File: src/rtl/shift_reg_mem_ctrl.sv
// shift_reg_mem_ctrl
// ------------------
// Sequencer for a DEPTH-entry signed 8-bit shift-register memory. A stream
// command fires the memory's parallel load. Each accepted output beat then
// shifts the memory down one slot, so the oldest entry, shift_reg[DEPTH-1],
// is always the beat being offered downstream. This block owns only the
// update strobes and the sequencing state. The data path lives in the
// memory's next-state logic.
//
// Ports
//   clk          : single clock, rising-edge
//   reset        : synchronous, active-high
//   cmd_valid    : stream command offered
//   cmd_len      : beats to stream (saturates at DEPTH)
//   cmd_ready    : command accepted when cmd_valid && cmd_ready
//   abort        : synchronous cancel of the current stream
//   write_enable : memory parallel-load select (load vs. shift)
//   reg_update   : memory register clock-enable
//   out_valid    : shift_reg[DEPTH-1] holds a valid beat
//   out_ready    : consumer accepts the beat
//   out_idx      : index of the current beat within the command
//   busy         : not in IDLE
//   done         : one-cycle pulse after the last beat of a command
//   aborted      : one-cycle pulse after an abort
module shift_reg_mem_ctrl #(
  parameter int DEPTH = 32,
  parameter int CNT_W = $clog2(DEPTH + 1)
) (
  input  logic             clk,
  input  logic             reset,
  input  logic             cmd_valid,
  input  logic [CNT_W-1:0] cmd_len,
  output logic             cmd_ready,
  input  logic             abort,
  output logic             write_enable,
  output logic             reg_update,
  output logic             out_valid,
  input  logic             out_ready,
  output logic [CNT_W-1:0] out_idx,
  output logic             busy,
  output logic             done,
  output logic             aborted
);

  localparam logic [CNT_W-1:0] DEPTH_C = CNT_W'(DEPTH);
  localparam logic [CNT_W-1:0] ONE_C   = CNT_W'(1);

  typedef enum logic [1:0] {
    IDLE   = 2'd0,
    STREAM = 2'd1,
    DONE   = 2'd2
  } state_t;

  state_t           state;
  state_t           state_next;
  logic [CNT_W-1:0] len_q;
  logic [CNT_W-1:0] len_next;
  logic [CNT_W-1:0] beat_q;
  logic [CNT_W-1:0] beat_next;
  logic             aborted_q;
  logic             aborted_next;
  logic [CNT_W-1:0] eff_len;
  logic             last_beat;

  // Longer requests than the memory holds can only ever stream DEPTH beats.
  assign eff_len   = (cmd_len > DEPTH_C) ? DEPTH_C : cmd_len;
  assign last_beat = (beat_q == len_q - ONE_C);

  always_ff @(posedge clk) begin
    if (reset) begin
      state     <= IDLE;
      len_q     <= '0;
      beat_q    <= '0;
      aborted_q <= 1'b0;
    end else begin
      state     <= state_next;
      len_q     <= len_next;
      beat_q    <= beat_next;
      aborted_q <= aborted_next;
    end
  end

  always_comb begin
    state_next   = state;
    len_next     = len_q;
    beat_next    = beat_q;
    aborted_next = 1'b0;
    cmd_ready    = 1'b0;
    write_enable = 1'b0;
    reg_update   = 1'b0;
    out_valid    = 1'b0;
    out_idx      = '0;
    done         = 1'b0;

    case (state)
      IDLE: begin
        // An abort in IDLE only blocks acceptance for that one cycle.
        cmd_ready = !abort;
        if (cmd_valid && !abort) begin
          if (eff_len != '0) begin
            // Load strobes are combinational so the memory captures
            // write_data at the same edge that accepts the command.
            write_enable = 1'b1;
            reg_update   = 1'b1;
            len_next     = eff_len;
            beat_next    = '0;
            state_next   = STREAM;
          end else begin
            // Empty command: nothing to load, just report completion.
            state_next = DONE;
          end
        end
      end

      STREAM: begin
        // Forcing out_valid low under abort guarantees no beat is consumed
        // (and the memory does not shift) in the cancel cycle.
        out_valid = !abort;
        out_idx   = beat_q;
        if (abort) begin
          state_next   = IDLE;
          aborted_next = 1'b1;
        end else if (out_ready) begin
          // Shift: write_enable stays low so entry 0 refills with zero.
          reg_update = 1'b1;
          beat_next  = beat_q + ONE_C;
          if (last_beat) begin
            state_next = DONE;
          end
        end
      end

      DONE: begin
        // Abort is ignored here; completion is already committed.
        done       = 1'b1;
        state_next = IDLE;
      end

      default: begin
        state_next = IDLE;
      end
    endcase

    // All outputs are quiet while reset is held, whatever the state is.
    if (reset) begin
      cmd_ready    = 1'b0;
      write_enable = 1'b0;
      reg_update   = 1'b0;
      out_valid    = 1'b0;
      out_idx      = '0;
      done         = 1'b0;
    end
  end

  assign busy    = !reset && (state != IDLE);
  assign aborted = !reset && aborted_q;

endmodule

File: config.mk
export PLATFORM = asap7
export DESIGN_NAME = shift_reg_mem_ctrl
export DESIGN_NICKNAME = d
export VERILOG_FILES = /design/src/rtl/shift_reg_mem_ctrl.sv
export SDC_FILE = /design/constraint.sdc
export NUM_CORES = 1
export LEC_CHECK = 0
export ABC_CLOCK_PERIOD_IN_PS = 530
export BUFFER_PORTS_ARGS = -buffer_cell BUFx2_ASAP7_75t_R
export CAP_MARGIN = 20
export CELL_PAD_IN_SITES_DETAIL_PLACEMENT = 0
export CELL_PAD_IN_SITES_GLOBAL_PLACEMENT = 1
export CORE_UTILIZATION = 44
export CORNER = TC
export DETAILED_ROUTE_END_ITERATION = 6
export PLACE_DENSITY = 0.87
export SLEW_MARGIN = 20
export SYNTH_ARGS = -nofsm -noshare
export SYNTH_HDL_FRONTEND = slang
export SYNTH_SLANG_ARGS = --single-unit
File: constraint.sdc
# times in ps, capacitances in fF
create_clock -name clk -period 530 [get_ports clk]
set_input_delay 159 -clock clk [delete_from_list [all_inputs] [get_ports clk]]
set_output_delay 159 -clock clk [all_outputs]
set_load 5 [all_outputs]
==> flow_summary.json, run 1 <==
{
  "outcome": "finished, final reports clean",
  "rsz0062_at_grt": "no",
  "layout-drive-gt1-share": 0.321,
  "dp_hpwl_um": 194,
  "tightest_slew_ps": 77.4,
  "post-cts-setup-buffer-count": 0,
  "ctsResizeCount": 0,
  "clockBufferDepth": 2,
  "hp-class": "flop to flop",
  "antenna_left": 0,
  "syn_avg_cell_area_sq_um": 0.118,
  "wl_um": 232,
  "die_h_um": 7.46,
  "crit_chain": "BUFx2 -> OR4x1 -> OR3x1 -> AND3x1 -> BUFx2",
  "area_delta_synth_final_pct": 18.9,
  "via_per_inst": 5.84,
  "criticalPathCategory": "primary input to output pin",
  "fin_crit_ps": 477,
  "synth-warning-count": 1,
  "critPathBufInv": 2,
  "max_slew_margin": 0.758,
  "cp_slowest_cell": "OR4x1",
  "timing.fmax_mhz": 2100,
  "num_vias": 987,
  "start_kind": "primary input",
  "cts_sinks": 15,
  "cts_max_level": 1,
  "skew_ps": 3.02,
  "synthDistinctLibCells": 30,
  "max_stage_delay_ps": 37,
  "antenna_cells": 0,
  "drc": 0,
  "clk_latency_ps": 43,
  "syn-num-nets": 122,
  "ys_seq_elements": 15,
  "powerDensity_nw_per_um2": 4080,
  "hold_viol": 0,
  "place.gp.congestion": 0.495,
  "finalSetupViolCount": 0,
  "m2Wirelength_um": 95,
  "cts_buffers": 3,
  "drtIter0Drc": 7,
  "path_clk_slew_ps": 26,
  "arrival_ps": 318,
  "initial_core_util": 0.473,
  "maxCapViolCount": 0,
  "synthArstFlopShare": 0,
  "cpLargestDelayFamily": "simple AND/OR/NAND/NOR gates",
  "dr.pass1.iters": 2,
  "ys_seq_area_frac": 0.334,
  "crit_required_ps": 371,
  "grt.total_usage": 0.0568,
  "worst_ir_drop_vdd_mv": 2.15,
  "wl_m4_um": 19,
  "final_cell_mix": "BUFx2, INVx1, DFFHQNx1",
  "io_pins": 24,
  "syn_area_sq_um": 13.1,
  "worst-path-max-fanout": 7,
  "grt_max_degree": 12,
  "leakagePower_nw": 13.6,
  "overflow": 0,
  "die_x_um": 7.46,
  "cpMostUsedCell": "BUFx2",
  "setup-tns-final_ps": 0,
  "synthCells": 111,
  "synth_ff_type": "DFFHQNx1",
  "fin_crit_sh": 0.900,
  "hold_buffers": 0,
  "place.port_buffers": 23,
  "dieArea_sq_um": 55.6,
  "fin_util": 0.563,
  "cts_tree": "done",
  "finalMaxSlewViolations": 0,
  "grt_pass1_vias": 1009,
  "cp-end-kind": "output pin",
  "wire_per_inst_um": 1.37,
  "clockRootBuffer": "BUFx2",
  "grt_pass1_wl_um": 421,
  "fin_nets": 143,
  "final_common_cell": "BUFx2",
  "wl_m3_um": 108,
  "core_area_sq_um": 27.7,
  "num_rows": 19
}
path summary, 6_finish.rpt:
kind                                  from  cells past startpoint  slack (ps)      endpoint
worst max-delay path            cmd_len[1]                      5          53  write_enable
worst min-delay path              len_q[5]                      2          73      len_q[5]
worst max register to register    state[1]                      6         247     beat_q[3]
worst min register to register    len_q[5]                      2          73      len_q[5]
Yosys cell counts, types with 2 or more instances:
library cell	instances	area, sq um
OA21x2	3	0.306
AOI21x1	2	0.233
AO32x1	6	0.700
DFFHQNx1	15	4.37
AND2x2	3	0.262
NOR2x1	10	0.875
NAND2x1	8	0.700
BUFx2	5	0.365
OAI21x1	2	0.233
AND3x1	8	0.700
XOR2x2	2	0.321
OR4x1	3	0.306
AO21x1	6	0.525
INVx1	16	0.700
OR3x1	7	0.612
worst reg2reg max path, delay by kind of cell, from the launching register on:
kind | cells | stage delay [ps]
and+or+nand+nor | 4 | 147
buffers and inverters | 1 | 19
xor gates and xnor gates | 1 | 33
DFF | 1 | 73
kinds of logic (layout without fill, tap and decap cells):
| kind of cell | after synthesis | in the layout | synth area share |
|---|---|---|---|
| and+or+nand+nor | 44 | 44 | 0.305 |
| AOI/OAI and AO/OA | 23 | 23 | 0.195 |
| xor gates and xnor gates | 5 | 5 | 0.0634 |
| buffers and inverters | 24 | 44 | 0.103 |
| DFF | 15 | 15 | 0.334 |
sequential cells by signal (all words and copies together), names as in the netlist:
name,count
len_q,6
aborted_q,1
state,2
beat_q,6
metal layers:
layer | part of all wire | up-vias | track usage
M1 | - | 413 | -
M2 | 0.41 | 513 | 0.129
M3 | 0.47 | 45 | 0.104
M4 | 0.082 | 16 | 0.0232
M5 | 0.039 | 0 | 0.0222
M6 | 0 | 0 | 0
M7 | 0 | - | 0
cell type report:
type / count / area [sq um]
clock buffers: 4 / 0.292
fillers: 162 / 12.1
inverters: 17 / 0.758
multi-input cells: 72 / 7.38
flip-flops and latches: 15 / 4.37
well taps: 38 / 1.11
repair buffers: 23 / 1.68
power breakdown:
| group | switching [W] | internal (W) |
|---|---|---|
| clock | 0.0000103 | 0.00000768 |
| sequential | 0.00000109 | 0.0000344 |
| combinational | 0.00000570 | 0.00000436 |
| total | 0.0000171 | 0.0000464 |
stage by stage:
stage          hold WS [ps]  cells  total power [W]  cell area (sq um)  setup WS [ps]
6_report               72.7    169        0.0000635               15.6           53.2
5_1_grt                74.8    169        0.0000657               15.6           46.9
4_1_cts                72.4    169        0.0000639               15.6           52.8
3_5_place_dp           72.8    165        0.0000470               15.3           53.7
3_3_place_gp           72.0    165        0.0000469               15.3           54.2
2_1_floorplan          67.7    111        0.0000443               13.1           90.9
Power figures use the tool's default switching activity.
==> inputs of run 2 (changes only) <==
--- a/config.mk
+++ b/config.mk
@@ -8,12 +8,10 @@
 export ABC_CLOCK_PERIOD_IN_PS = 530
 export BUFFER_PORTS_ARGS = -buffer_cell BUFx2_ASAP7_75t_R
 export CAP_MARGIN = 20
-export CELL_PAD_IN_SITES_DETAIL_PLACEMENT = 0
-export CELL_PAD_IN_SITES_GLOBAL_PLACEMENT = 1
-export CORE_UTILIZATION = 44
+export CORE_UTILIZATION = 45
 export CORNER = TC
 export DETAILED_ROUTE_END_ITERATION = 6
-export PLACE_DENSITY = 0.87
+export PLACE_DENSITY = 0.72
 export SLEW_MARGIN = 20
 export SYNTH_ARGS = -nofsm -noshare
 export SYNTH_HDL_FRONTEND = slang
==> run 2 against run 1 <==
  * Die area down 1.6%
  * Total power up 0.19%
  * Critical path depth up 1
  * Largest power group unchanged
  * Non-clock buffer count unchanged
  * Routed wire length unchanged
  * Via count up 0.71%
  * Critical path type unchanged
  * Maximum frequency about the same
  * Setup slack worse by 0.45 ps
==> flow_summary.json, run 2 (same netlist as run 1, synthesis figures left out) <==
{
  "outcome": "finished, final reports clean",
  "final_common_cell": "BUFx2",
  "powerDensity_nw_per_um2": 4080,
  "initial_core_util": 0.478,
  "wl_m3_um": 108,
  "antenna_cells": 0,
  "setup-tns-final_ps": 0,
  "fin_crit_ps": 477,
  "m2Wirelength_um": 89,
  "path_clk_slew_ps": 27,
  "core_area_sq_um": 27.4,
  "rsz0062_at_grt": "no",
  "timing.fmax_mhz": 2100,
  "wire_per_inst_um": 1.37,
  "clockRootBuffer": "BUFx2",
  "layout-drive-gt1-share": 0.321,
  "fill_cells": 162,
  "final_cell_mix": "BUFx2, INVx1, DFFHQNx1",
  "drc": 0,
  "top_regs": "beat_q: 6 flops, len_q: 6 flops, state: 2 flops",
  "dp_hpwl_um": 187,
  "cts_max_level": 1,
  "max_stage_delay_ps": 37,
  "maxCapViolCount": 0,
  "cts_sinks": 15,
  "fin_nets": 143,
  "dp_slack_ps": 54.2,
  "dr.pass1.iters": 2,
  "whs_ps": 71.6,
  "setup_ws_ps": 52.8,
  "place.port_buffers": 23,
  "arrival_ps": 318,
  "hp-class": "flop to flop",
  "overflow": 0,
  "tightest_slew_ps": 75.7,
  "num_rows": 19,
  "cts_buffers": 3,
  "leakagePower_nw": 13.6,
  "area_delta_synth_final_pct": 18.9,
  "cp-end-kind": "output pin",
  "hold_path_depth": 2,
  "num_vias": 994,
  "fin_crit_sh": 0.900,
  "crit_required_ps": 371,
  "clockBufferDepth": 2,
  "cpMostUsedCell": "BUFx2",
  "die_x_um": 7.40,
  "ctsResizeCount": 0,
  "grt.total_usage": 0.0576,
  "clk_latency_ps": 43,
  "die_h_um": 7.40,
  "grt_pass1_vias": 970,
  "cts_tree": "done",
  "post-cts-setup-buffer-count": 0,
  "worst_ir_drop_vdd_mv": 1.90,
  "wl_m4_um": 20,
  "skew_ps": 3.52,
  "grt_pass1_wl_um": 396,
  "antenna_left": 0,
  "max_slew_margin": 0.763,
  "reg2regPathDepth": 6,
  "via_per_inst": 5.88,
  "hold_viol": 0,
  "io_pins": 24,
  "place.gp.congestion": 0.497,
  "start_kind": "primary input",
  "criticalPathCategory": "primary input to output pin",
  "grt_max_degree": 12,
  "crit_chain": "BUFx2 -> OR4x1 -> OR3x1 -> NAND2x1 -> AOI21x1 -> BUFx2",
  "dieArea_sq_um": 54.7,
  "drtIter0Drc": 20,
  "routed.top_layer": "M5",
  "wl_um": 232,
  "finalMaxSlewViolations": 0,
  "hold_buffers": 0,
  "cp_slowest_cell": "OR4x1",
  "fin_util": 0.568,
  "finalSetupViolCount": 0,
  "worst-path-max-fanout": 3
}
==> run 2: cell counts in the layout (fill, tap and decap cells not counted) <==
Identical to the previous run, type by type.
==> run 2: through the flow <==
step / instance area, sq um / total power, W / instances
2_1_floorplan: 13.1 / 0.0000443 / 111
3_3_place_gp: 15.3 / 0.0000469 / 165
3_5_place_dp: 15.3 / 0.0000469 / 165
4_1_cts: 15.6 / 0.0000640 / 169
5_1_grt: 15.6 / 0.0000656 / 169
6_report: 15.6 / 0.0000636 / 169
==> run 2: critical path, delay by kind of cell <==
family	cells	cell delay, ps
buffers and inverters	2	45
AOI/OAI and AO/OA	1	14
and+or+nand+nor	3	98
==> run 2: routing by layer <==
| metal | track usage | vias to the layer above |
|---|---|---|
| M7 | 0 | - |
| M6 | 0 | 0 |
| M5 | 0.0220 | 0 |
| M4 | 0.0247 | 16 |
| M3 | 0.110 | 55 |
| M2 | 0.127 | 510 |
| M1 | - | 413 |
==> run 2: path summary, 6_finish.rpt <==
| check | from | endpoint | slack [ps] |
|---|---|---|---|
| setup reg to reg | state[1] | beat_q[3] | 247 |
| setup / recovery | cmd_len[1] | reg_update | 53 |
| hold reg to reg | len_q[5] | len_q[5] | 72 |
| hold / removal | len_q[5] | len_q[5] | 72 |
==> run 2: final cells by class <==
type                       instances  area [sq um]  share of cell area
inverter                          17         0.758              0.0486
timing repair buffer              23          1.68               0.108
clock buffer                       4         0.292              0.0187
tap                               38          1.11              0.0711
multi-input combinational         72          7.38               0.473
sequential                        15          4.37               0.281
==> run 2: where the power goes <==
part	total, W	leakage [nW]	switching (W)	internal [W]
Combinational	0.0000101	9.99	0.00000569	0.00000436
Sequential	0.0000355	3.30	0.00000112	0.0000344
Clock	0.0000181	0.273	0.0000104	0.00000768
==> inputs of run 3 (changes only) <==
--- a/config.mk
+++ b/config.mk
@@ -5,13 +5,14 @@
 export SDC_FILE = /design/constraint.sdc
 export NUM_CORES = 1
 export LEC_CHECK = 0
+export ABC_AREA = 1
 export ABC_CLOCK_PERIOD_IN_PS = 530
 export BUFFER_PORTS_ARGS = -buffer_cell BUFx2_ASAP7_75t_R
 export CAP_MARGIN = 20
 export CORE_UTILIZATION = 45
 export CORNER = TC
 export DETAILED_ROUTE_END_ITERATION = 6
-export PLACE_DENSITY = 0.72
+export PLACE_DENSITY = 0.7
 export SLEW_MARGIN = 20
 export SYNTH_ARGS = -nofsm -noshare
 export SYNTH_HDL_FRONTEND = slang
==> run 3 against run 2 <==
  * Via count is 23% higher
  * Setup slack got worse by 7.0 ps
  * Sequential share of layout area fell by 6.3 points
  * First-iteration DRC count shrank 65%
  * Critical path depth up 2
  * Non-clock buffer count is the same
  * Utilization is 2.4 points lower
  * Register-to-register slack improved by 46 ps
  * Cell count is 30% higher
  * Sequential power is essentially flat
  * Die area rose by 24%
  * Final area up 29%
  * Critical path type unchanged
  * Critical endpoint unchanged
  * Largest power group unchanged
==> flow_summary.json, run 3 <==
{
  "cts_buffers": 3,
  "grt_pass1_wl_um": 499,
  "cts_tree": "done",
  "grt_max_degree": 14,
  "yosysTopAreaCell": "DFFHQNx1",
  "wl_m3_um": 146,
  "final_cell_mix": "INVx1, BUFx2, NOR2x1",
  "synthCells": 156,
  "place.port_buffers": 23,
  "antenna_left": 0,
  "yosysMostFrequentCell": "INVx1",
  "start_kind": "primary input",
  "area_delta_synth_final_pct": 14.6,
  "placed_area_sq_um": 19.8,
  "wl_m4_um": 14,
  "worst-path-max-fanout": 6,
  "initial_core_util": 0.475,
  "hp-class": "flop to flop",
  "synthTopCellsByArea": "DFFHQNx1, NOR2x1, NAND2x1, INVx1, AOI21x1",
  "fin_crit_sh": 0.914,
  "clk_latency_ps": 43,
  "syn_area_sq_um": 17.5,
  "cts_max_level": 1,
  "path_clk_slew_ps": 26,
  "criticalPathCategory": "primary input to output pin",
  "synth.top_cell.area_share": 0.250,
  "antenna_cells": 0,
  "layout-drive-gt1-share": 0.295,
  "finalInstanceArea_sq_um": 20.1,
  "die_h_um": 8.24,
  "dieArea_sq_um": 67.8,
  "leakagePower_nw": 16.7,
  "overflow": 0,
  "place.gp.congestion": 0.473,
  "finalMaxSlewViolations": 0,
  "via_per_inst": 5.54,
  "powerDensity_nw_per_um2": 3500,
  "outcome": "finished, final reports clean",
  "drc": 0,
  "clockRootBuffer": "BUFx2",
  "ctsResizeCount": 0,
  "finalSetupViolCount": 0,
  "fin_crit_ps": 484,
  "grt_pass1_vias": 1202,
  "core_area_sq_um": 36.9,
  "post-cts-setup-buffer-count": 0,
  "num_rows": 22,
  "rsz0062_at_grt": "no",
  "tightest_slew_ps": 88.0,
  "max_slew_margin": 0.725,
  "dp_hpwl_um": 255,
  "io_pins": 24,
  "wire_per_inst_um": 1.34,
  "synth_ff_type": "DFFHQNx1",
  "num_vias": 1218,
  "m2Wirelength_um": 116,
  "crit_required_ps": 371,
  "synth-warning-count": 1,
  "dr.pass1.iters": 2,
  "clockBufferDepth": 2,
  "ys_seq_elements": 15,
  "die_x_um": 8.24,
  "wl_um": 294,
  "fin_nets": 188,
  "timing.fmax_mhz": 2070,
  "top_regs": "beat_q: 6 flops, len_q: 6 flops, state: 2 flops",
  "synthArstFlopShare": 0,
  "skew_ps": 3.58,
  "grt.total_usage": 0.0575,
  "worst_ir_drop_vdd_mv": 1.19,
  "synthTopCellsByCount": "INVx1, NOR2x1, NAND2x1, DFFHQNx1, AND3x1",
  "setup-tns-final_ps": 0,
  "ys_seq_area_frac": 0.250,
  "cp-end-kind": "output pin",
  "synthDistinctLibCells": 26,
  "drtIter0Drc": 7,
  "arrival_ps": 325,
  "cts_sinks": 15,
  "final_common_cell": "INVx1",
  "maxCapViolCount": 0,
  "syn_avg_cell_area_sq_um": 0.112,
  "hold_viol": 0,
  "syn-num-nets": 167,
  "hold_buffers": 0
}
## run 3: cell types whose count changed in the layout (fill, tap and decap cells not counted), sizes merged, moves of 6 or more
cell,before,now
AO32,6,0
AOI21,2,8
INV,17,33
NAND2,8,18
NOR2,10,22
OAI21,2,8
## run 3: layout make-up
| type | instances | area (sq um) |
|---|---|---|
| fill | 206 | 16.8 |
| multi-input combinational | 101 | 10.9 |
| sequential | 15 | 4.37 |
| timing repair buffer | 23 | 1.68 |
| inverter | 33 | 1.49 |
| tap | 44 | 1.28 |
| clock buffer | 4 | 0.292 |
## run 3: where the power goes
part | total [W] | switching [W] | internal (W)
Clock | 0.0000182 | 0.0000106 | 0.00000769
Sequential | 0.0000355 | 0.00000112 | 0.0000344
Combinational | 0.0000166 | 0.0000104 | 0.00000612
## run 3: logic make-up after synthesis
| logic type | after synthesis | share of synthesized area |
|---|---|---|
| AOI/OAI and AO/OA | 31 | 0.207 |
| xor gates and xnor gates | 3 | 0.0275 |
| buffers and inverters | 40 | 0.125 |
| DFF | 15 | 0.250 |
| and+or+nand+nor | 67 | 0.391 |
## run 3: path summary, 6_finish.rpt
| kind | slack, ps | end | start | cells after the start |
|---|---|---|---|---|
| min | 74 | len_q[4] | len_q[4] | 2 |
| min reg2reg | 74 | len_q[4] | len_q[4] | 2 |
| max reg2reg | 294 | beat_q[4] | state[1] | 7 |
| max | 46 | reg_update | abort | 8 |
## run 3: metrics by stage
step                total power (W)  utilization  hold WS (ps)  setup slack (ps)  cells
detailed placement        0.0000536        0.536          75.1              46.4    216
floorplan                 0.0000507            -          69.9              82.5    156
CTS                       0.0000706        0.544          74.5              46.2    220
global route              0.0000726        0.544          77.7              37.9    220
global placement          0.0000533        0.536          73.8              49.6    216
finish                    0.0000703        0.544          74.2              45.7    220
## run 3: per-layer routing
layer	track usage	up-vias	share of wire
M1	-	528	-
M2	0.123	633	0.39
M3	0.113	37	0.50
M4	0.0154	20	0.048
M5	0.0296	0	0.061
M6	0	0	0
M7	0	-	0
## run 3: worst max-delay path, stage by stage
cell	delay, ps
BUFx2	18
INVx1	16
NAND2x1	18
NOR2x1	15
OAI21x1	18
AND2x2	38
NOR2x1	13
BUFx2	28
